==> config.mk <==
export PLATFORM = asap7
export DESIGN_NAME = dmem_arbiter
export DESIGN_NICKNAME = d
export VERILOG_FILES = /design/src/rtl/dmem_arbiter.sv
export SDC_FILE = /design/constraint.sdc
export NUM_CORES = 1
export LEC_CHECK = 0
export BUFFER_PORTS_ARGS = -buffer_cell BUFx2_ASAP7_75t_R
export CORE_ASPECT_RATIO = 0.7
export CORE_MARGIN = 1
export CORE_UTILIZATION = 38
export CORNER = BC
export CTS_BUF_LIST = BUFx8_ASAP7_75t_R
export CTS_CLUSTER_DIAMETER = 15
export DETAILED_ROUTE_END_ITERATION = 12
export PLACE_DENSITY_LB_ADDON = 0.08
export SKIP_CTS_REPAIR_TIMING = 1
export SYNTH_ARGS = -nofsm -noshare
export SYNTH_HDL_FRONTEND = slang
export SYNTH_SLANG_ARGS = --single-unit
==> constraint.sdc <==
# times in ps, capacitances in fF
create_clock -name clock -period 254 [get_ports clock]
set_input_delay 25.4 -clock clock [delete_from_list [all_inputs] [get_ports clock]]
set_output_delay 25.4 -clock clock [all_outputs]
set_load 5 [all_outputs]
==> src/rtl/dmem_arbiter.sv <==
// Two-port (cpu/host) arbiter for the single-port data memory: IDLE -> ISSUE -> WAIT -> RESP.
// Optional perf counters (cpu_wait_cnt, host_grant_cnt) are built when DMEM_ARB_PERF_EN is defined.
module dmem_arbiter #(
  parameter  int DATA_W  = 64,
  parameter  int DEPTH   = 1024,
  parameter  int MEM_LAT = 1,
  localparam int IDX_W   = $clog2(DEPTH)
) (
  input  logic              clock,
  input  logic              reset,
  input  logic              cpu_req,
  input  logic              cpu_we,
  input  logic [63:0]       cpu_addr,
  input  logic [DATA_W-1:0] cpu_wdata,
  output logic [DATA_W-1:0] cpu_rdata,
  output logic              cpu_ack,
  output logic              cpu_err,
  output logic              cpu_stall,
  input  logic              host_req,
  input  logic              host_we,
  input  logic [63:0]       host_addr,
  input  logic [DATA_W-1:0] host_wdata,
  output logic [DATA_W-1:0] host_rdata,
  output logic              host_ack,
  output logic              host_err,
  output logic              mem_en,
  output logic              mem_we,
  output logic [IDX_W-1:0]  mem_idx,
  output logic [DATA_W-1:0] mem_wdata,
  input  logic [DATA_W-1:0] mem_rdata,
  output logic [1:0]        dbg_state
`ifdef DMEM_ARB_PERF_EN
  ,
  output logic [31:0]       cpu_wait_cnt,
  output logic [31:0]       host_grant_cnt
`endif
);

  // Handshake: a requester holds req/we/addr/wdata stable until its one-cycle ack,
  // and only IDLE looks at requests; anything seen elsewhere waits for the next IDLE.
  typedef enum logic [1:0] {IDLE = 2'd0, ISSUE = 2'd1, WAIT = 2'd2, RESP = 2'd3} state_t;

  localparam logic        PORT_CPU  = 1'b0;
  localparam logic        PORT_HOST = 1'b1;
  localparam logic [1:0]  LAT_M1    = 2'(MEM_LAT - 1);
  localparam logic [60:0] DEPTH_W   = 61'(DEPTH);

  state_t              state_q, state_d;
  logic                last_win_q, last_win_d;
  logic                port_q, port_d;
  logic                we_q, we_d;
  logic [1:0]          cnt_q, cnt_d;
  logic                mem_en_q, mem_en_d, mem_we_q, mem_we_d;
  logic [IDX_W-1:0]    mem_idx_q, mem_idx_d;
  logic [DATA_W-1:0]   mem_wdata_q, mem_wdata_d;
  logic                cpu_ack_q, cpu_ack_d, cpu_err_q, cpu_err_d;
  logic                host_ack_q, host_ack_d, host_err_q, host_err_d;
  logic [DATA_W-1:0]   cpu_rdata_q, cpu_rdata_d, host_rdata_q, host_rdata_d;

  logic                win_host, win_bad, go_resp, resp_err;
  logic [63:0]         win_addr;
  logic [DATA_W-1:0]   resp_data;

  always_comb begin
    win_host     = (cpu_req && host_req) ? (last_win_q == PORT_CPU) : host_req;
    win_addr     = win_host ? host_addr : cpu_addr;
    win_bad      = (win_addr[2:0] != 3'd0) || (win_addr[63:3] >= DEPTH_W);
    state_d      = state_q;
    last_win_d   = last_win_q;
    port_d       = port_q;
    we_d         = we_q;
    cnt_d        = cnt_q;
    mem_idx_d    = mem_idx_q;
    mem_wdata_d  = mem_wdata_q;
    mem_en_d     = 1'b0;
    mem_we_d     = 1'b0;
    cpu_ack_d    = 1'b0;
    cpu_err_d    = 1'b0;
    cpu_rdata_d  = '0;
    host_ack_d   = 1'b0;
    host_err_d   = 1'b0;
    host_rdata_d = '0;
    go_resp      = 1'b0;
    resp_err     = 1'b0;
    resp_data    = '0;
    case (state_q)
      IDLE: begin
        if (cpu_req || host_req) begin
          last_win_d  = win_host;
          port_d      = win_host;
          we_d        = win_host ? host_we : cpu_we;
          mem_idx_d   = win_addr[IDX_W+2:3];
          mem_wdata_d = win_host ? host_wdata : cpu_wdata;
          if (win_bad) begin
            state_d  = RESP;
            go_resp  = 1'b1;
            resp_err = 1'b1;
          end else begin
            state_d  = ISSUE;
            mem_en_d = 1'b1;
            mem_we_d = we_d;
          end
        end
      end
      ISSUE: begin
        state_d = WAIT;
        cnt_d   = LAT_M1;
      end
      WAIT: begin
        if (cnt_q == 2'd0) begin
          state_d   = RESP;
          go_resp   = 1'b1;
          resp_data = we_q ? '0 : mem_rdata;
        end else begin
          cnt_d = cnt_q - 2'd1;
        end
      end
      RESP:    state_d = IDLE;
      default: state_d = IDLE;
    endcase
    // The response registers are loaded on the edge that enters RESP.
    if (go_resp) begin
      if (port_d == PORT_HOST) begin
        host_ack_d   = 1'b1;
        host_err_d   = resp_err;
        host_rdata_d = resp_data;
      end else begin
        cpu_ack_d   = 1'b1;
        cpu_err_d   = resp_err;
        cpu_rdata_d = resp_data;
      end
    end
  end

  always_ff @(posedge clock or negedge reset) begin
    if (!reset) begin
      state_q      <= IDLE;
      last_win_q   <= PORT_HOST;
      port_q       <= PORT_CPU;
      we_q         <= 1'b0;
      cnt_q        <= 2'd0;
      mem_en_q     <= 1'b0;
      mem_we_q     <= 1'b0;
      mem_idx_q    <= '0;
      mem_wdata_q  <= '0;
      cpu_ack_q    <= 1'b0;
      cpu_err_q    <= 1'b0;
      cpu_rdata_q  <= '0;
      host_ack_q   <= 1'b0;
      host_err_q   <= 1'b0;
      host_rdata_q <= '0;
    end else begin
      state_q      <= state_d;
      last_win_q   <= last_win_d;
      port_q       <= port_d;
      we_q         <= we_d;
      cnt_q        <= cnt_d;
      mem_en_q     <= mem_en_d;
      mem_we_q     <= mem_we_d;
      mem_idx_q    <= mem_idx_d;
      mem_wdata_q  <= mem_wdata_d;
      cpu_ack_q    <= cpu_ack_d;
      cpu_err_q    <= cpu_err_d;
      cpu_rdata_q  <= cpu_rdata_d;
      host_ack_q   <= host_ack_d;
      host_err_q   <= host_err_d;
      host_rdata_q <= host_rdata_d;
    end
  end

  // Gated by reset so the stall request is also quiet while reset is held.
  assign cpu_stall  = reset & cpu_req & ~cpu_ack_q;
  assign cpu_ack    = cpu_ack_q;
  assign cpu_err    = cpu_err_q;
  assign cpu_rdata  = cpu_rdata_q;
  assign host_ack   = host_ack_q;
  assign host_err   = host_err_q;
  assign host_rdata = host_rdata_q;
  assign mem_en     = mem_en_q;
  assign mem_we     = mem_we_q;
  assign mem_idx    = mem_idx_q;
  assign mem_wdata  = mem_wdata_q;
  assign dbg_state  = state_q;

`ifdef DMEM_ARB_PERF_EN
  logic [31:0] cpu_wait_cnt_q, cpu_wait_cnt_d, host_grant_cnt_q, host_grant_cnt_d;

  always_comb begin
    cpu_wait_cnt_d   = cpu_wait_cnt_q;
    host_grant_cnt_d = host_grant_cnt_q;
    if (cpu_stall && (cpu_wait_cnt_q != 32'hFFFF_FFFF))
      cpu_wait_cnt_d = cpu_wait_cnt_q + 32'd1;
    if ((state_q == IDLE) && win_host && (host_grant_cnt_q != 32'hFFFF_FFFF))
      host_grant_cnt_d = host_grant_cnt_q + 32'd1;
  end

  always_ff @(posedge clock or negedge reset) begin
    if (!reset) begin
      cpu_wait_cnt_q   <= 32'd0;
      host_grant_cnt_q <= 32'd0;
    end else begin
      cpu_wait_cnt_q   <= cpu_wait_cnt_d;
      host_grant_cnt_q <= host_grant_cnt_d;
    end
  end

  assign cpu_wait_cnt   = cpu_wait_cnt_q;
  assign host_grant_cnt = host_grant_cnt_q;
`endif

endmodule
Word-level counts from Yosys, hierarchy flattened

Index checks and enable logic that the tools add are counted.

Word-level logic and storage cells: 75
Memory bits (read-only): 0
Memories: 0
Register bits: 215
Latch bits: 0
Bits of input ports: 326
Output and inout port bits: 211
Bits in writable memories: 0

Shift operators: 0
Order comparisons: 1
Mux-type cells: 38
Equality and inequality tests: 6
$mul: 0
Divide/modulo/power cells: 0
Reductions and logical operators: 10
Add/subtract/negate cells: 1
Bitwise gates (word level): 4

Operators with widths:

| kind                                                                | number |
|---|---|
| two-way mux 64 bit                                                  | 9 |
| greater-or-equal comparator 61 x 11 -> 1 bit, second input constant | 1 |
| two-way mux 1 bit                                                   | 22 |
| two-way mux 2 bit                                                   | 4 |
| case mux 2 bit (4 select lines)                                     | 1 |
| inequality test 2 bit, second input constant                        | 3 |
| AND reduction 2 bit                                                 | 3 |
| == test 2 bit, second input constant                                | 2 |
| logical NOT 2 bit                                                   | 2 |
| case mux 2 bit (2 select lines)                                     | 1 |
| nonzero test 3 bit                                                  | 1 |
| AND 1 bit                                                           | 2 |
| == test 2 x 1 -> 1 bit, second input constant                       | 1 |
| logical OR 1 bit                                                    | 2 |
| inverter 1 bit                                                      | 2 |
| case mux 1 bit (2 select lines)                                     | 1 |
| nonzero test 2 bit                                                  | 1 |
| subtractor 2 x 1 -> 2 bit, second input constant                    | 1 |
| logical AND 1 bit                                                   | 1 |

Depth between registers and ports, before layout

Gate-level depths: netlist (run 1).

Word-level depth: 10
Mapped depth: 9
Mapped depth without buffers: 6

Worst setup path after synthesis (run 1)

OpenSTA, ideal clock, no wires.

Path kind: register -> register
Start: reg state_q[0], in the netlist dbg_state[0]
End: reg host_rdata_q[15], in the netlist host_rdata[15]
Path buffers: 2
Setup time: 14.8 ps
Setup slack: 47.1 ps
Data required time: 239.2 ps
Data arrival time: 192.1 ps
Stages on the path, launching flop included: 9
Clock period less this slack: 206.9 ps
Cells stage by stage: DFFASRHQNx1 > NAND2x2 > INVx2 > OA21x2 > OA22x2 > INVx2 > BUFx3 > BUFx3 > AND3x1

Cells in the longest elaborated chain, start to end: 4
Elaborated cells between the ends (all ways): 7
Classes of those cells: eq/ne: 1; mux: 5; reduce/logical: 1

RTL lines:

| item                                                    | line | source |
|---|---|---|
| start, declared                                         | 48   | `state_t state_q, state_d;` |
| start signal, assigned                                  | 153  | `state_q <= state_d;` |
| == test 2 bit or logical NOT 2 bit (tied branches)      | 86   | `case (state_q)` |
| two-way mux 64 bit or two-way mux 1 bit (tied branches) | 86   |  |
| two-way mux 64 bit                                      | 123  | `if (port_d == PORT_HOST) begin` |
| two-way mux 64 bit (*)                                  | 122  | `if (go_resp) begin` |
| via host_rdata_d[15]                                    | 58   | `logic [DATA_W-1:0] cpu_rdata_q, cpu_rdata_d, host_rdata_q, host_rdata_d;` |
| end signal, assigned                                    | 167  | `host_rdata_q <= host_rdata_d;` |
| end, declared                                           | 58   |  |

The timed path passes the listed nets; every way through them passes the cells marked *.
A chain may end at the register's enable or synchronous reset.

Worst setup path in the final report (run 1)

Start: reg state_q[0], in the netlist dbg_state[0]
End: reg cpu_rdata_q[35], in the netlist cpu_rdata[35]

Cells in the longest elaborated chain, start to end: 4
Elaborated cells between the ends (all ways): 7
Classes of those cells: eq/ne: 1; mux: 5; reduce/logical: 1

RTL lines:

| item                                                    | line | source |
|---|---|---|
| == test 2 bit or logical NOT 2 bit (tied branches)      | 86   |  |
| two-way mux 64 bit or two-way mux 1 bit (tied branches) | 86   |  |
| two-way mux 64 bit                                      | 123  |  |
| two-way mux 64 bit (*)                                  | 122  |  |
| via cpu_rdata_d[35]                                     | 58   |  |
| end signal, assigned                                    | 164  | `cpu_rdata_q <= cpu_rdata_d;` |
| end, declared                                           | 58   |  |

Marks and branches as above.

==> results.py, run 1 <==
metrics = {
    "clocking": {
        "cts_sinks": 215,
        "cts-buffers-inserted": 24,
        "cts_root_buf": "BUFx8",
        "h-tree-depth": 1,
        "clk_latency_ps": 62,
        "cts_tree": "built",
        "clockBufferDepth": 3,
        "clk_pin_slew_worst_paths_ps": 12,
    },
    "yosys": {
        "synth_top_area_share_pct": 57.8,
        "yosys_warnings": 1,
        "syn_area_um2": 141,
        "yosys.area.top_type": "DFFASRHQNx1",
        "syn_avg_cell_area_um2": 0.143,
        "synth_seq_area_share_pct": 57.8,
        "ys_ff_latch": 215,
        "netlist_instances": 983,
        "ys_top_cells_by_area": "DFFASRHQNx1 (58%), INVx1 (8.8%), AND3x1 (8.1%)",
        "ys_types": 27,
    },
    "timing": {
        "worstMarginPinSlew_ps": 138,
        "skew_ps": 4.43,
        "drv_slew": 0,
        "finalCritPeriodShare_pct": 97.8,
        "fin_ws_ps": 5.64,
        "max_freq_mhz": 4030,
        "setup-violations-final": 0,
        "rsz0062_at_grt": "false",
        "relSlewSlack_pct": 56.8,
        "tns_ps": 0,
        "finalHoldViolations": 43,
        "hold_slack_ps": -8.02,
        "min_period_ps": 248,
    },
    "worst_setup_path": {
        "r2r-start": "dbg_state[0]$_DFFE_PN0P_",
        "required_ps": 301,
        "r2r_cells": 7,
        "startpoint_type": "flop",
        "cp_max_fo": 65,
        "crit_type": "flop to flop",
        "r2r-end": "cpu_rdata[35]$_DFF_PN0_",
        "startpoint": "dbg_state[0]$_DFFE_PN0P_",
        "r2r_slack_ps": 6,
        "arrival_ps": 296,
        "end_kind": "flop",
    },
    "pwr": {
        "pwr-share-clk_pct": 17.5,
        "pwr-share-seq_pct": 33.2,
        "p_comb_share_pct": 49.4,
        "vdd_drop_max_uv": 7430,
        "intPower_mw": 3.10,
        "p_per_area_mw_per_mm2": 24100,
        "switching_power_mw": 2.30,
        "p_sw_share_pct": 42.6,
        "p_leak_nw": 110,
        "p_total_mw": 5.40,
    },
    "hold_path": {
        "min_from": "host_wdata[43]",
        "min_to": "mem_wdata[43]$_DFFE_PN0P_",
        "min_path_type": "primary input to flop",
        "whs_path_depth": 4,
    },
    "routing": {
        "route.detailed.drc": 0,
        "wirelength_um": 4450,
        "post_drt_wl_per_cell_um": 2.00,
        "ant_nets": 0,
        "via_per_inst": 6.03,
        "vias": 13421,
        "firstDrtPassIters": 4,
        "drt_iter0_drc": 223,
    },
    "placement": {
        "post-place-ws_ps": 23.9,
        "gp_congestion": 0.642,
        "post-dp-hpwl_um": 3330,
        "io_buffers": 536,
    },
    "floorplanning": {
        "core_um2": 366,
        "row_count": 59,
        "die_area_um2": 453,
        "initial_core_util_pct": 38.6,
        "dieWidth_um": 25.0,
        "die_y_um": 18.1,
        "ios": 537,
    },
    "grt": {
        "grt_pass1_wl_um": 6050,
        "gr-usage-all-layers_pct": 10.7,
        "grt_max_degree": 68,
        "grt_pass1_vias": 11266,
        "overflow": 0,
    },
    "finish": {
        "drive_gt1_share_pct": 50.3,
        "nets": 2424,
        "n_antenna_cell": 0,
        "syn_to_final_growth_pct": 58.7,
    },
    "status": {
        "status": "complete, but fails checks",
        "violations": "hold timing",
    },
    "run": {
        "cap_violations": 0,
    },
}
[worst max path at each step]
stage                                    end  slack (ps)
finish               cpu_rdata[35]$_DFF_PN0_           6
floorplan           host_rdata[15]$_DFF_PN0_          47
CTS                       host_ack$_DFF_PN0_          20
global placement     host_rdata[7]$_DFF_PN0_          27
global route        host_rdata[58]$_DFF_PN0_         0.9
detailed placement        host_ack$_DFF_PN0_          24
[layout make-up]
class | instances | area, um^2
fill | 2084 | 142
sequential | 215 | 81.5
timing repair buffer | 937 | 69.3
multi-input combinational | 417 | 42.3
inverter | 288 | 12.6
tie | 215 | 9.40
clock buffer | 28 | 4.90
tap | 118 | 3.44
clock inverter | 8 | 0.365
[routing by layer]
| layer | part of all wire (%) | track usage (%) | routed length (um) | vias up |
|---|---|---|---|---|
| M1 | - | - | - | 5076 |
| M2 | 30 | 20.7 | 1320 | 6874 |
| M3 | 49 | 20.9 | 2180 | 1064 |
| M4 | 13 | 5.72 | 560 | 405 |
| M5 | 8.6 | 5.86 | 384 | 2 |
| M6 | 0 | 0 | 0 | 0 |
| M7 | 0 | 0 | 0 | - |
[cells by family after synthesis]
family	after synthesis	synth area share (%)
buffers and inverters	350	12.2
and+or+nand+nor	252	16.1
AOI/OAI and AO/OA	165	13.8
other	1	0.0310
DFF	215	57.8
[registers in the layout (all words and copies together), names as in the netlist, 2 cells and up]
| signal | count |
|---|---|
| mem_idx | 10 |
| host_rdata | 64 |
| dbg_state | 2 |
| cpu_rdata | 64 |
| mem_wdata | 64 |
| cnt_q | 2 |
[stage by stage]
| step | area (um^2) | hold slack [ps] | utilization (%) | cells |
|---|---|---|---|---|
| 6_report | 224 | -8.02 | 61.2 | 2226 |
| 5_1_grt | 224 | -11.7 | 61.2 | 2226 |
| 4_1_cts | 197 | -30.5 | 53.8 | 1854 |
| 3_5_place_dp | 191 | 37.0 | 52.4 | 1818 |
| 3_3_place_gp | 191 | 36.9 | 52.4 | 1818 |
| 2_1_floorplan | 150 | -0.392 | - | 1197 |
[worst max-delay path, cell delays in order (launching register included)]
cell,delay (ps)
DFFASRHQNx1,59
NAND2x2,20
INVx2,13
OA21x2,21
OA22x2,21
BUFx6f,28
AND3x1,29
BUFx2,14
[cells in the mapped netlist (all sizes together)]
cell	instances
AO21	2
TIEHI	1
AND2	2
NOR2	1
AOI21	75
OR4	18
OA21	5
OA211	75
NAND2	77
OAI22	2
OA22	2
NOR3	1
OAI21	2
INV	288
AO211	2
OR3	7
OR2	2
AND3	133
OR5	10
BUF	62
DFFASRHQN	215
AND4	1
[placed cells by master, fill, tap and decap left out, types with 2 or more instances in the layout]
cell / Yosys / layout
OA22x2: 2 / 2
AND3x1: 131 / 131
BUFx8: 0 / 28
OR5x1: 10 / 10
TIEHIx1: 1 / 215
OR2x2: 2 / 2
OAI21x1: 2 / 2
BUFx3: 6 / 19
AND3x2: 2 / 2
INVx1: 285 / 292
OR4x1: 18 / 18
OA21x2: 5 / 5
BUFx2: 56 / 907
AOI21x1: 75 / 75
AND2x2: 2 / 2
OAI22x1: 2 / 2
INVx2: 3 / 4
NAND2x1: 76 / 76
AO211x2: 2 / 2
DFFASRHQNx1: 215 / 215
OA211x2: 75 / 75
OR3x1: 7 / 7
BUFx6f: 0 / 10
[power groups by stage]
stage / Clock [mW] / Sequential, mW / Combinational (mW)
after global routing: 0.989 / 1.81 / 2.78
after CTS: 0.950 / 1.79 / 2.48
after detailed placement: 0 / 1.82 / 2.48
after floorplan: 0 / 1.78 / 1.77
final: 0.942 / 1.79 / 2.66
after global placement: 0 / 1.81 / 2.47
Power figures use the tool's default switching activity.
==> run 2: changes to the inputs <==
- MAX_ROUTING_LAYER: not set -> M5
==> results.py, run 2 (synthesized netlist as in run 1, its figures left out) <==
metrics = {
    "clocking": {
        "h-tree-depth": 1,
        "cts_tree": "built",
        "clockBufferDepth": 3,
        "cts_sinks": 215,
        "cts-buffers-inserted": 25,
        "cts_root_buf": "BUFx8",
        "clk_pin_slew_worst_paths_ps": 12,
        "clk_latency_ps": 62,
    },
    "status": {
        "violations": "hold timing, setup timing",
        "status": "complete, but fails checks",
    },
    "timing": {
        "min_period_ps": 274,
        "hold_slack_ps": -8.87,
        "setup-violations-final": 45,
        "skew_ps": 4.21,
        "fin_ws_ps": -19.5,
        "max_freq_mhz": 3660,
        "finalHoldViolations": 49,
        "worstMarginPinSlew_ps": 190,
        "finalCritPeriodShare_pct": 108,
        "drv_slew": 0,
        "relSlewSlack_pct": 40.7,
    },
    "pwr": {
        "intPower_mw": 3.18,
        "p_per_area_mw_per_mm2": 24500,
        "p_comb_share_pct": 48.7,
        "pwr-share-clk_pct": 18.9,
        "vdd_drop_max_uv": 6610,
        "switching_power_mw": 2.33,
        "pwr-share-seq_pct": 32.5,
        "p_total_mw": 5.51,
        "p_sw_share_pct": 42.2,
        "p_leak_nw": 111,
    },
    "worst_setup_path": {
        "startpoint_type": "flop",
        "r2r_slack_ps": -20,
        "end_kind": "flop",
        "required_ps": 301,
        "crit_type": "flop to flop",
        "arrival_ps": 321,
        "cp_max_fo": 69,
        "cpPeakStageDelay_ps": 62,
        "cp_cell_sequence": "NAND2x2 > INVx2 > OA21x2 > BUFx6f > OA211x2 > AOI21x1 > BUFx2",
        "slowest_stage": "OA211x2",
    },
    "floorplanning": {
        "die_area_um2": 453,
        "dieWidth_um": 25.0,
        "row_count": 59,
        "core_um2": 366,
        "die_y_um": 18.1,
        "initial_core_util_pct": 38.6,
        "ios": 537,
    },
    "routing": {
        "post_drt_wl_per_cell_um": 1.98,
        "wirelength_m2_um": 1410,
        "top_layer": "M5",
        "wirelength_um": 4430,
        "firstDrtPassIters": 4,
        "drt_iter0_drc": 334,
        "m4WireLength_um": 499,
        "route.detailed.drc": 0,
        "via_per_inst": 5.97,
        "ant_nets": 0,
        "wl_m3_um": 2110,
        "vias": 13329,
    },
    "hold_path": {
        "min_path_type": "primary input to flop",
    },
    "finish": {
        "syn_to_final_growth_pct": 59.3,
        "nets": 2425,
        "final_common_cell": "BUFx2",
        "drive_gt1_share_pct": 50.6,
        "nFillCells": 2062,
        "mostFrequentLayoutCells": "BUFx2 (909), INVx1 (290), DFFASRHQNx1 (215), TIEHIx1 (215), AND3x1 (131)",
        "fin_cells": 2233,
        "n_antenna_cell": 0,
    },
    "placement": {
        "gp_congestion": 0.712,
        "post-dp-hpwl_um": 3310,
        "io_buffers": 536,
        "dp.cells": 1816,
        "post-place-ws_ps": 28.2,
    },
    "grt": {
        "grt_pass1_vias": 11398,
        "grt_max_degree": 75,
        "gr-usage-all-layers_pct": 14.0,
        "overflow": 0,
        "grt_pass1_wl_um": 6110,
    },
    "run": {
        "cap_violations": 0,
    },
}
-- run 2: cell types whose count changed in the layout (fill, tap and decap cells not counted), sizes merged --
cell,previous run,this run
BUF,965,969
INV,296,299
-- run 2: final cells by class --
cell class | count | area [um^2] | share of cell area [%]
clock inverters | 11 | 0.583 | 0.260
clock buffers | 32 | 5.60 | 2.49
repair buffers | 937 | 69.3 | 30.8
inverters | 288 | 12.6 | 5.62
multi-input cells | 417 | 42.3 | 18.8
tie cells | 215 | 9.40 | 4.18
flip-flops and latches | 215 | 81.5 | 36.3
well taps | 118 | 3.44 | 1.53
-- run 2: power by group through the flow --
stage                     clock network [mW]  logic, mW  registers (mW)
final                                   1.04       2.68            1.79
after global routing                    1.09       2.80            1.81
after CTS                               1.05       2.49            1.79
after detailed placement                   0       2.49            1.81
after global placement                     0       2.48            1.81
after floorplan                            0       1.77            1.78
-- run 2: final timing paths --
check	endpoint	startpoint	cells past startpoint
max	mem_wdata[21]$_DFFE_PN0P_	dbg_state[1]$_DFFE_PN0P_	7
min reg2reg	mem_wdata[38]$_DFFE_PN0P_	mem_wdata[38]$_DFFE_PN0P_	1
min	mem_wdata[50]$_DFFE_PN0P_	host_wdata[50]	4
max in group asynchronous	mem_wdata[12]$_DFFE_PN0P_	reset	3
min in group asynchronous	port_q$_DFF_PN0_	reset	3
max reg2reg	mem_wdata[21]$_DFFE_PN0P_	dbg_state[1]$_DFFE_PN0P_	7
-- run 2: stage by stage --
stage	hold WS, ps	TNS (ps)	util, %	cell area, um^2
after floorplan	-0.392	0	-	150
after global placement	37.0	0	52.3	191
after detailed placement	37.1	0	52.3	191
after CTS	-31.8	0	54.0	197
final	-8.87	-410	61.5	225
after global routing	-12.6	-359	61.5	225
-- run 2: worst max-delay path: cells and delay by family, from the launching register on --
kind	cells	cell delay, ps
buf+inv	3	46
flops	1	49
compound gates	3	95
simple gates	1	22
-- run 2: routing by layer --
layer	track usage [%]	vias up
M1	-	5084
M7	-	-
M6	-	0
M3	20.0	997
M4	4.90	392
M5	6.44	0
M2	22.3	6856
==> run 3: changes to the inputs <==
- BUFFER_PORTS_ARGS: -buffer_cell BUFx2_ASAP7_75t_R -> not set
- DONT_BUFFER_PORTS: not set -> 1
- GPL_ROUTABILITY_DRIVEN: not set -> 1
==> results.py, run 3 (synthesized netlist as in run 1, its figures left out) <==
metrics = {
    "status": {
        "status": "complete, but fails checks",
        "violations": "hold timing, slew limit",
    },
    "grt": {
        "gr-usage-all-layers_pct": 12.6,
        "grt_pass1_wl_um": 5420,
        "overflow": 0,
        "grt_max_degree": 217,
        "grt_pass1_vias": 9177,
    },
    "finish": {
        "mostFrequentLayoutCells": "INVx1 (293), BUFx2 (264), DFFASRHQNx1 (215), TIEHIx1 (215), AND3x1 (131)",
        "final_common_cell": "INVx1",
        "drive_gt1_share_pct": 28.5,
        "n_antenna_cell": 0,
        "fin_cells": 1584,
        "nets": 1777,
        "syn_to_final_growth_pct": 25.8,
        "multi_input_area_um2": 42.3,
        "nFillCells": 1982,
        "seqCellArea_um2": 81.5,
    },
    "timing": {
        "worstMarginPinSlew_ps": 409,
        "finalCritPeriodShare_pct": 96.0,
        "max_freq_mhz": 4100,
        "rsz0062_at_grt": "false",
        "skew_ps": 6.01,
        "tns_ps": 0,
        "setup-violations-final": 0,
        "hold_slack_ps": -39.8,
        "drv_slew": 135,
        "finalHoldViolations": 112,
        "min_period_ps": 244,
        "relSlewSlack_pct": -27.8,
    },
    "clocking": {
        "cts_root_buf": "BUFx8",
        "cts_tree": "built",
        "cts_sinks": 215,
        "h-tree-depth": 1,
        "cts-buffers-inserted": 24,
        "clk_latency_ps": 63,
        "clockBufferDepth": 3,
        "clk_pin_slew_worst_paths_ps": 11,
    },
    "worst_setup_path": {
        "crit_type": "flop to flop",
        "cp_max_fo": 56,
        "end_kind": "flop",
        "cp_num_buf_inv": 4,
        "required_ps": 301,
        "arrival_ps": 291,
        "slowest_stage": "DFFASRHQNx1",
        "cpLargestDelayFamily": "simple AND/OR/NAND/NOR gates",
        "startpoint_type": "flop",
        "cpPeakStageDelay_ps": 48,
        "cp_cell_sequence": "BUFx3 > INVx2 > AND4x1 > AND2x2 > BUFx6f > AND3x1 > BUFx2",
    },
    "hold_path": {
        "min_path_type": "primary input to flop",
    },
    "placement": {
        "post-dp-hpwl_um": 2910,
        "dp.cells": 1278,
        "gp_congestion": 0.697,
        "io_buffers": 0,
    },
    "routing": {
        "vias": 10677,
        "wirelength_um": 3960,
        "via_per_inst": 6.74,
        "drt_iter0_drc": 238,
        "firstDrtPassIters": 4,
        "route.detailed.drc": 0,
        "post_drt_wl_per_cell_um": 2.50,
        "ant_nets": 0,
    },
    "floorplanning": {
        "die_area_um2": 453,
        "row_count": 59,
        "initial_core_util_pct": 38.6,
        "die_y_um": 18.1,
        "dieWidth_um": 25.0,
        "ios": 537,
        "core_um2": 366,
    },
    "run": {
        "cap_violations": 0,
    },
    "pwr": {
        "vdd_drop_max_uv": 6220,
        "p_per_area_mw_per_mm2": 27800,
        "p_leak_nw": 79.7,
    },
}
[run 3: cell types whose count changed in the layout (fill, tap and decap cells not counted), sizes merged]
cell	before	now
BUF	969	320
[run 3: routing by layer]
metal	wire, um	track usage (%)	vias to the layer above
M1	-	-	3787
M2	1270	19.9	5620
M3	1830	18.0	889
M4	459	4.70	381
M5	404	5.56	0
M6	0	-	0
M7	0	-	-
[run 3: metrics by stage]
stage / power [mW] / setup slack (ps) / utilization [%] / area [um^2]
6_report: 4.92 / 10.1 / 48.5 / 177
5_1_grt: 5.10 / 5.14 / 48.5 / 177
4_1_cts: 4.76 / 31.5 / 43.2 / 158
3_5_place_dp: 3.78 / 36.8 / 41.6 / 152
3_3_place_gp: 3.78 / 37.9 / 41.6 / 152
2_1_floorplan: 3.56 / 47.1 / - / 150
[run 3: path summary, 6_finish.rpt]
kind                       cells past startpoint                        end                 startpoint  slack [ps]
max                                            7   host_rdata[27]$_DFF_PN0_   dbg_state[1]$_DFFE_PN0P_          10
min                                            1   host_rdata[60]$_DFF_PN0_              mem_rdata[60]         -40
max reg2reg                                    7   host_rdata[27]$_DFF_PN0_   dbg_state[1]$_DFFE_PN0P_          10
min reg2reg                                    1  mem_wdata[19]$_DFFE_PN0P_  mem_wdata[19]$_DFFE_PN0P_          39
max in group asynchronous                      3   host_rdata[39]$_DFF_PN0_                      reset         130
min in group asynchronous                      3   host_rdata[61]$_DFF_PN0_                      reset         0.6
[run 3: where the power goes]
group / total, mW / internal [mW] / switching [mW]
registers: 1.79 / 1.56 / 0.234
clock network: 0.986 / 0.541 / 0.445
logic: 2.15 / 0.645 / 1.50
[run 3: final cells by class]
| type | count | area share [%] |
|---|---|---|
| inverters | 288 | 7.13 |
| well taps | 118 | 1.94 |
| repair buffers | 290 | 12.6 |
| tie cells | 215 | 5.30 |
| flip-flops and latches | 215 | 45.9 |
| multi-input cells | 417 | 23.8 |
| clock buffers | 30 | 2.96 |
| clock inverters | 11 | 0.296 |
[run 3: worst register-to-register path, stage by stage (launching register included)]
cell	delay (ps)
DFFASRHQNx1	48
BUFx3	22
INVx2	7
AND4x1	28
AND2x2	24
BUFx6f	22
AND3x1	63
BUFx2	14
